### src/rtl/i2c_slave_frontend.sv
// rtl/i2c_slave_frontend.sv - I2C slave serial front end producing parallel memory strobes
`timescale 1ns/1ps
module i2c_slave_frontend #(
    parameter logic [6:0] DEV_ADDR    = 7'h50,
    parameter int         SYNC_STAGES = 2
) (
    input  logic        clk,
    input  logic        reset,
    input  logic        scl,
    input  logic        sdaIn,
    output logic        sdaOe,
    output logic [15:0] memAddr,
    output logic [7:0]  memWrData,
    output logic        memWrEn,
    output logic        memRdEn,
    input  logic [7:0]  memRdData,
    output logic        busy
);

    typedef enum logic [3:0] {
        IDLE, DEVADDR, ACK_DEV, ADDR_HI, ACK_HI, ADDR_LO, ACK_LO,
        WR_DATA, ACK_WR, RD_LOAD, RD_DATA, RD_MACK, WAIT_STOP
    } state_t;

    logic [SYNC_STAGES-1:0] scl_sync_q, scl_sync_d;
    logic [SYNC_STAGES-1:0] sda_sync_q, sda_sync_d;
    logic                   scl_prev_q, scl_prev_d;
    logic                   sda_prev_q, sda_prev_d;
    state_t                 state_q, state_d;
    logic [3:0]             bit_cnt_q, bit_cnt_d;
    logic [7:0]             shift_q, shift_d;
    logic                   sda_oe_q, sda_oe_d;
    logic [15:0]            mem_addr_q, mem_addr_d;
    logic [7:0]             mem_wr_data_q, mem_wr_data_d;
    logic                   mem_wr_en_q, mem_wr_en_d;
    logic                   mem_rd_en_q, mem_rd_en_d;
    logic                   busy_q, busy_d;

    logic       scl_s, sda_s;
    logic       scl_rise, scl_fall, start_det, stop_det;
    logic       last_bit;
    logic [7:0] rx_byte;

    assign scl_s     = scl_sync_q[SYNC_STAGES-1];
    assign sda_s     = sda_sync_q[SYNC_STAGES-1];
    assign scl_rise  = scl_s & ~scl_prev_q;
    assign scl_fall  = ~scl_s & scl_prev_q;
    assign start_det = scl_s & scl_prev_q & sda_prev_q & ~sda_s;
    assign stop_det  = scl_s & scl_prev_q & ~sda_prev_q & sda_s;
    assign last_bit  = (bit_cnt_q == 4'd7);
    assign rx_byte   = {shift_q[6:0], sda_s};

    always_comb begin
        scl_sync_d    = {scl_sync_q[SYNC_STAGES-2:0], scl};
        sda_sync_d    = {sda_sync_q[SYNC_STAGES-2:0], sdaIn};
        scl_prev_d    = scl_s;
        sda_prev_d    = sda_s;
        state_d       = state_q;
        bit_cnt_d     = bit_cnt_q;
        shift_d       = shift_q;
        sda_oe_d      = sda_oe_q;
        mem_addr_d    = mem_addr_q;
        mem_wr_data_d = mem_wr_data_q;
        mem_wr_en_d   = 1'b0;
        mem_rd_en_d   = 1'b0;
        busy_d        = busy_q;

        // Post-increment the address on the clk after a write strobe.
        if (mem_wr_en_q) begin
            mem_addr_d = mem_addr_q + 16'd1;
        end

        case (state_q)
            DEVADDR: begin
                if (scl_rise) begin
                    shift_d   = rx_byte;
                    bit_cnt_d = bit_cnt_q + 4'd1;
                    if (last_bit) begin
                        bit_cnt_d = 4'd0;
                        if (rx_byte[7:1] == DEV_ADDR) begin
                            busy_d  = 1'b1;
                            state_d = ACK_DEV;
                        end else begin
                            state_d = WAIT_STOP;
                        end
                    end
                end
            end
            ADDR_HI, ADDR_LO, WR_DATA: begin
                if (scl_rise) begin
                    shift_d   = rx_byte;
                    bit_cnt_d = bit_cnt_q + 4'd1;
                    if (last_bit) begin
                        bit_cnt_d = 4'd0;
                        if (state_q == ADDR_HI) begin
                            mem_addr_d[15:8] = rx_byte;
                            state_d          = ACK_HI;
                        end else if (state_q == ADDR_LO) begin
                            mem_addr_d[7:0] = rx_byte;
                            state_d         = ACK_LO;
                        end else begin
                            mem_wr_data_d = rx_byte;
                            mem_wr_en_d   = 1'b1;
                            state_d       = ACK_WR;
                        end
                    end
                end
            end
            ACK_DEV, ACK_HI, ACK_LO, ACK_WR: begin
                // First fall pulls SDA low, second fall ends the ACK slot.
                if (scl_fall) begin
                    if (!sda_oe_q) begin
                        sda_oe_d = 1'b1;
                    end else if (state_q == ACK_DEV && shift_q[0]) begin
                        // Keep SDA held until the first read bit replaces it.
                        state_d     = RD_LOAD;
                        mem_rd_en_d = 1'b1;
                        bit_cnt_d   = 4'd0;
                    end else begin
                        sda_oe_d = 1'b0;
                        if (state_q == ACK_DEV)     state_d = ADDR_HI;
                        else if (state_q == ACK_HI) state_d = ADDR_LO;
                        else                        state_d = WR_DATA;
                    end
                end
            end
            RD_LOAD: begin
                case (bit_cnt_q)
                    4'd0: bit_cnt_d = 4'd1;
                    4'd1: begin
                        shift_d   = memRdData;
                        bit_cnt_d = 4'd2;
                    end
                    default: begin
                        if (!scl_s) begin
                            sda_oe_d  = ~shift_q[7];
                            bit_cnt_d = 4'd0;
                            state_d   = RD_DATA;
                        end
                    end
                endcase
            end
            RD_DATA: begin
                if (scl_fall) begin
                    if (last_bit) begin
                        sda_oe_d  = 1'b0;
                        bit_cnt_d = 4'd0;
                        state_d   = RD_MACK;
                    end else begin
                        shift_d   = {shift_q[6:0], 1'b0};
                        sda_oe_d  = ~shift_q[6];
                        bit_cnt_d = bit_cnt_q + 4'd1;
                    end
                end
            end
            RD_MACK: begin
                if (scl_rise) begin
                    mem_addr_d = mem_addr_q + 16'd1;
                    if (!sda_s) begin
                        state_d     = RD_LOAD;
                        mem_rd_en_d = 1'b1;
                        bit_cnt_d   = 4'd0;
                    end else begin
                        state_d = WAIT_STOP;
                    end
                end
            end
            IDLE, WAIT_STOP: ;
            default: state_d = IDLE;
        endcase

        if (start_det) begin
            state_d     = DEVADDR;
            bit_cnt_d   = 4'd0;
            sda_oe_d    = 1'b0;
            mem_wr_en_d = 1'b0;
            mem_rd_en_d = 1'b0;
        end else if (stop_det) begin
            state_d     = IDLE;
            bit_cnt_d   = 4'd0;
            sda_oe_d    = 1'b0;
            busy_d      = 1'b0;
            mem_wr_en_d = 1'b0;
            mem_rd_en_d = 1'b0;
        end
    end

    always_ff @(posedge clk or posedge reset) begin
        if (reset) begin
            scl_sync_q    <= '1;
            sda_sync_q    <= '1;
            scl_prev_q    <= 1'b1;
            sda_prev_q    <= 1'b1;
            state_q       <= IDLE;
            bit_cnt_q     <= 4'd0;
            shift_q       <= 8'd0;
            sda_oe_q      <= 1'b0;
            mem_addr_q    <= 16'd0;
            mem_wr_data_q <= 8'd0;
            mem_wr_en_q   <= 1'b0;
            mem_rd_en_q   <= 1'b0;
            busy_q        <= 1'b0;
        end else begin
            scl_sync_q    <= scl_sync_d;
            sda_sync_q    <= sda_sync_d;
            scl_prev_q    <= scl_prev_d;
            sda_prev_q    <= sda_prev_d;
            state_q       <= state_d;
            bit_cnt_q     <= bit_cnt_d;
            shift_q       <= shift_d;
            sda_oe_q      <= sda_oe_d;
            mem_addr_q    <= mem_addr_d;
            mem_wr_data_q <= mem_wr_data_d;
            mem_wr_en_q   <= mem_wr_en_d;
            mem_rd_en_q   <= mem_rd_en_d;
            busy_q        <= busy_d;
        end
    end

    assign sdaOe     = sda_oe_q;
    assign memAddr   = mem_addr_q;
    assign memWrData = mem_wr_data_q;
    assign memWrEn   = mem_wr_en_q;
    assign memRdEn   = mem_rd_en_q;
    assign busy      = busy_q;

endmodule

### config.mk
export PLATFORM = asap7
export DESIGN_NAME = i2c_slave_frontend
export DESIGN_NICKNAME = d
export VERILOG_FILES = /design/src/rtl/i2c_slave_frontend.sv
export SDC_FILE = /design/constraint.sdc
export NUM_CORES = 1
export LEC_CHECK = 0
export BUFFER_PORTS_ARGS = -buffer_cell BUFx4_ASAP7_75t_R
export CORE_UTILIZATION = 65
export CORNER = TC
export CTS_CLUSTER_DIAMETER = 15
export DETAILED_ROUTE_END_ITERATION = 8
export PLACE_DENSITY = 0.94
export SLEW_MARGIN = 20
export SYNTH_ARGS = -nofsm -noshare
export SYNTH_HDL_FRONTEND = slang
export SYNTH_SLANG_ARGS = --single-unit
### constraint.sdc
# times in ps, capacitances in fF
create_clock -name clk -period 590 [get_ports clk]
set_input_delay 29.5 -clock clk [delete_from_list [all_inputs] [get_ports clk]]
set_output_delay 29.5 -clock clk [all_outputs]
set_load 1 [all_outputs]
==> flow_summary.toml, run 1 <==
[outcome]
status = "finished, final reports clean"

[die]
start_util_pct = 66.9
core_area_sq_um = 80.4
die-area_sq_um = 123
die_w_um = 11.1
row_count = 33
die_h_um = 11.1
io_pins = 40

[yosys]
synthDominantCellAreaShare_pct = 35.3
synth_area_leaders = "DFFASRHQNx1, AO21x1, NAND2x1, OA21x2, XNOR2x2"
synth_cells = 420
synth_top_area_cell = "DFFASRHQNx1"
yosysWarningCount = 1
netlist_area_sq_um = 53.7
synth_seq_cells = 50
syn_area_per_cell_sq_um = 0.128
synth_cell_types = 34
synth.yosys.seq_area_share_pct = 35.3

[clock_tree]
clk_latency_ps = 60
htreeDepth = 2
cts_made_buffers = 5
clock_sinks = 50
cts.path.max_buffers = 2
cts_tree = "built"
clk_pin_slew_ps = 45
cts_resized = 0
root_buffer = "BUFx2"

[setup_path]
crit_type = "reg2reg"
cp.arrival_ps = 504
startpoint = "state_q[0]"
slowest_stage = "DFFASRHQNx1"
path_buf_inv = 1
r2r_start = "state_q[0]"
cp_cell_sequence = "INVx1, AND2x2, AND5x1, NOR2x1, AO33x2, AO21x1"
cp_max_fo = 20
crit_family = "simple AND/OR/NAND/NOR gates"
critical_path_required_ps = 646
critical_path.max_stage_delay_ps = 130
endpoint_kind = "flop"
startpoint_type = "flop"

[run]
cap_viol_max_count = 0

[drt]
wl_m4_um = 151
vias = 4233
dr.pass1.iters = 6
m3_length_um = 590
drtIter0Drc = 170
ant_nets = 0
finalWirelength_um = 1120
routedWlPerCell_um = 1.99
m2_length_um = 335
drcViolationCount = 0
viasPerCell = 7.57

[power]
ir_drop_mv = 2.44
leakagePower_uw = 0.0497
powerDensity_nw_per_um2 = 6740
p_total_uw = 409

[timing]
setup-tns-final_ps = 0
tightest_slew_ps = 236
rsz0062_at_grt = "false"
max_freq_mhz = 2240
fin_crit_ps = 447
setup_viol = 0
hold_violations = 0
fin_worst_skew_ps = 8.23
maxSlewHeadroom_pct = 26.3
fin_crit_sh_pct = 75.8
slew_viol_final = 0

[place]
post-place-cells = 547
globalplace.congestion = 0.570
place_hpwl_um = 830
io_buffers = 39
dpl_cell_area_sq_um = 59.8

[layout]
final_area_sq_um = 60.7
area_growth_pct = 13.0
layout.cells.non_filler = 559
drive_gt1_share_pct = 28.2
layout_common_cells = "INVx1, DFFASRHQNx1, TIEHIx1"
nNetsFinal = 504
diodes = 0

[grt]
gr-total-overflow = 0
grt_pass1_wl_um = 1810
track_usage_pct = 11.1
grt_start_max_net_pins = 51
grt_pass1_vias = 3784

[worst_hold_path]
hp-start = "scl"
hold_class = "in2reg"
==> report_power, final <==
group	switching, uW	total [uW]	internal, uW
Sequential	41.6	136	94.7
Clock	32.2	44.1	11.9
Combinational	121	229	107
Total	195	409	214
==> kinds of logic (layout without fill, tap and decap cells) <==
logic type      Yosys count  in the layout  share of synthesized area, %
flops                    50             50                          35.3
simple gates            147            147                          25.8
other cells               1             50                        0.0814
buf+inv                  79            103                          7.95
xor+xnor                 18             18                          5.43
compound gates          125            125                          25.5
==> synth_stat cells (all sizes together) <==
cell and count:
AND4 6, OR4 9, AO31 2, AOI22 1
AO22 2, OA21 27, AOI21 9, OA211 8
NOR3 2, AND3 18, AO21 42, NAND3 5
OR2 12, OR3 19, AND5 3, OA31 1
NOR2 16, AO32 10, XNOR2 16, AND2 14
OAI21 14, DFFASRHQN 50, OR5 6, INV 52
BUF 27, AO222 3, AO33 3, AO221 3
XOR2 2, NAND2 37, TIEHI 1
==> worst paths after layout <==
kind                                  to  slack, ps  cells after the start
setup / recovery              memAddr[8]        143                      6
hold / removal             scl_sync_q[0]          5                      3
setup reg to reg              memAddr[8]        143                      6
hold reg to reg            sda_sync_q[1]         44                      1
max in group asynchronous     scl_prev_q        461                      2
min in group asynchronous   memWrData[6]         19                      2
==> timing repair <==
| item | 4_1_cts | 5_1_grt |
|---|---|---|
| endpoints found under the hold margin | 2 | 0 |
| setup buffers | 0 | 0 |
| hold buffers | 4 | 0 |
==> per-layer routing <==
| metal | GRT usage [%] | up-vias |
|---|---|---|
| M4 | 2.50 | 56 |
| M2 | 24.4 | 2206 |
| M1 | - | 1554 |
| M3 | 24.3 | 415 |
| M6 | 0 | 0 |
| M5 | 2.66 | 2 |
| M7 | 0 | - |
==> registers in the layout, summed over array words and instances (netlist names) <==
name	cells
bit_cnt_q	4
busy	1
memAddr	16
memRdEn	1
memWrData	8
memWrEn	1
scl_prev_q	1
scl_sync_q	2
sdaOe	1
sda_prev_q	1
sda_sync_q	2
shift_q	8
state_q	4
==> tightest hold or removal path: stages <==
cell   delay [ps]
BUFx2          15
BUFx4          24
BUFx2          18
==> layout make-up <==
class / count / area (sq um)
multi-input combinational: 290 / 30.5
fill: 410 / 19.6
sequential: 50 / 19.0
timing repair buffer: 43 / 4.27
inverter: 52 / 2.30
tie: 50 / 2.19
tap: 66 / 1.92
clock buffer: 6 / 0.437
clock inverter: 2 / 0.160
==> per-stage QoR <==
step	worst slack [ps]	utilization, %	hold WS [ps]
2_1_floorplan	244	-	19.1
3_3_place_gp	174	74.5	42.0
3_5_place_dp	163	74.5	42.1
4_1_cts	155	75.6	3.48
5_1_grt	139	75.6	0.984
6_report	143	75.6	4.92
Note: power is estimated with default switching activity, not from simulation.
==> run 2, diff against run 1 <==
- CORE_UTILIZATION: 65 -> 54
- PLACE_DENSITY: 0.94 -> 0.84
- clock period: 590 -> 370 ps (I/O delays scaled with it)
==> run 2 against run 1 <==
  * Clock power up 81%
  * First-iteration DRC count decreased by 1.8%
  * Largest power group unchanged
  * Final area up 5.1%
  * Critical path type unchanged
  * Critical endpoint is now memAddr[10]
  * Hold slack better by 0.57 ps
  * Sequential share of layout area down 1.5 points
  * Setup slack worse by 120 ps
  * Non-clock buffer count up 28
==> flow_summary.toml, run 2 (synthesis results as in run 1) <==
[clock_tree]
root_buffer = "BUFx2"
postCtsSetupRepairBufs = 0
clock_sinks = 50
clk_latency_ps = 62
hold_buffers = 11
clk_pin_slew_ps = 55
cts_resized = 0
cts_made_buffers = 5
htreeDepth = 2
cts.path.max_buffers = 2
cts_tree = "built"

[layout]
diodes = 0
largest_reg_flops = 16
layout_common_cells = "INVx1, DFFASRHQNx1, TIEHIx1"
multiInputGateArea_sq_um = 30.5
seq_area_sq_um = 19.0
post-route-util_pct = 66.1
drive_gt1_share_pct = 32.1
nNetsFinal = 532
area_growth_pct = 18.7
layout.cells.non_filler = 593
fill_cells = 499
final_area_sq_um = 63.8

[timing]
setup_viol = 0
tightest_slew_ps = 99.8
maxSlewHeadroom_pct = 68.8
fin_crit_sh_pct = 94.2
setup-tns-final_ps = 0
slew_viol_final = 0
hold_violations = 0
fin_crit_ps = 349
fin_worst_skew_ps = 8.87
max_freq_mhz = 2870
rsz0062_at_grt = "false"

[setup_path]
startpoint = "memAddr[1]"
cp_max_fo = 5
reg2reg_depth = 6
startpoint_type = "flop"
crit_type = "reg2reg"
ff2ff_setup_slack_ps = 21
endpoint_kind = "flop"
r2r_start = "memAddr[1]"
timing.rr.end = "memAddr[10]"
critical_path_required_ps = 430
cp.arrival_ps = 409

[grt]
grt_pass1_vias = 3937
grt_start_max_net_pins = 33
track_usage_pct = 9.55
grt_pass1_wl_um = 1860
gr-total-overflow = 0

[place]
dpl_cell_area_sq_um = 61.9
globalplace.congestion = 0.585
post-place-cells = 574
io_buffers = 39
place_hpwl_um = 872

[power]
ir_drop_mv = 4.54
leakagePower_uw = 0.0539
clockPowerShare_pct = 11.7
power_frac_seq_pct = 27.1
p_sw_uw = 325
p_int_uw = 358
power_frac_comb_pct = 61.1
sw_frac_of_total_pct = 47.6
powerDensity_nw_per_um2 = 10700

[die]
row_count = 36
die-area_sq_um = 143
die_w_um = 12.0
core_area_sq_um = 96.6
io_pins = 40
start_util_pct = 55.6
die_h_um = 12.0

[drt]
m3_length_um = 609
viasPerCell = 7.31
m2_length_um = 388
vias = 4337
dr.pass1.iters = 4
wl_m4_um = 139
routedWlPerCell_um = 1.95
finalWirelength_um = 1160
ant_nets = 0
drtIter0Drc = 167
drcViolationCount = 0

[worst_hold_path]
min_to = "shift_q[4]"
hp-start = "memRdData[4]"
hold_class = "in2reg"
worstHoldPathCells = 4

[outcome]
status = "finished, final reports clean"

[run]
cap_viol_max_count = 0
[run 2: cell types whose count changed in the layout (fill, tap and decap cells not counted)]
cell          previous run  this run
INVx5                    0         1
CKINVDCx5p33             0         2
BUFx2                   10        16
INVx4                    1         0
BUFx6f                   0         1
BUFx3                    0        20
INVx3                    1         0
[run 2: critical path, cell delays in order, from the launching register on]
cell	delay, ps
DFFASRHQNx1	86
OR5x1	61
OR5x1	66
OR3x1	42
XNOR2x1	26
OA211x2	33
AO221x1	31
[run 2: power groups by stage]
stage	Combinational (uW)	Clock, uW	Sequential (uW)
CTS	412	81.3	185
floorplan	370	0	173
global route	432	84.6	187
finish	418	80.0	185
global placement	403	0	189
detailed placement	408	0	189
[run 2: how the worst max path moves through the flow]
stage	end
finish	memAddr[10]
global route	memAddr[8]
CTS	memAddr[10]
detailed placement	memAddr[10]
global placement	memAddr[1]
floorplan	memAddr[10]
[run 2: layer usage]
| metal | global-route usage (%) | up-vias | part of all wire (%) |
|---|---|---|---|
| M6 | 0 | 0 | 0 |
| M3 | 20.5 | 351 | 53 |
| M1 | - | 1610 | - |
| M2 | 22.2 | 2349 | 34 |
| M5 | 1.32 | 0 | 1.7 |
| M7 | 0 | - | 0 |
| M4 | 2.17 | 27 | 12 |
[run 2: layout make-up]
cell class | instances | area share (%)
clock inverters | 3 | 1.17
flip-flops and latches | 50 | 29.7
multi-input cells | 290 | 47.8
repair buffers | 71 | 10.5
inverters | 52 | 3.61
clock buffers | 5 | 0.571
tie cells | 50 | 3.43
well taps | 72 | 3.29
[run 2: metrics by stage]
stage | worst slack [ps] | hold WS (ps) | power, uW
6_report | 21.3 | 5.49 | 683
5_1_grt | 12.9 | 2.88 | 704
4_1_cts | 24.6 | 4.02 | 678
3_5_place_dp | 33.3 | 31.1 | 597
3_3_place_gp | 40.8 | 31.1 | 592
2_1_floorplan | 24.3 | 8.12 | 543
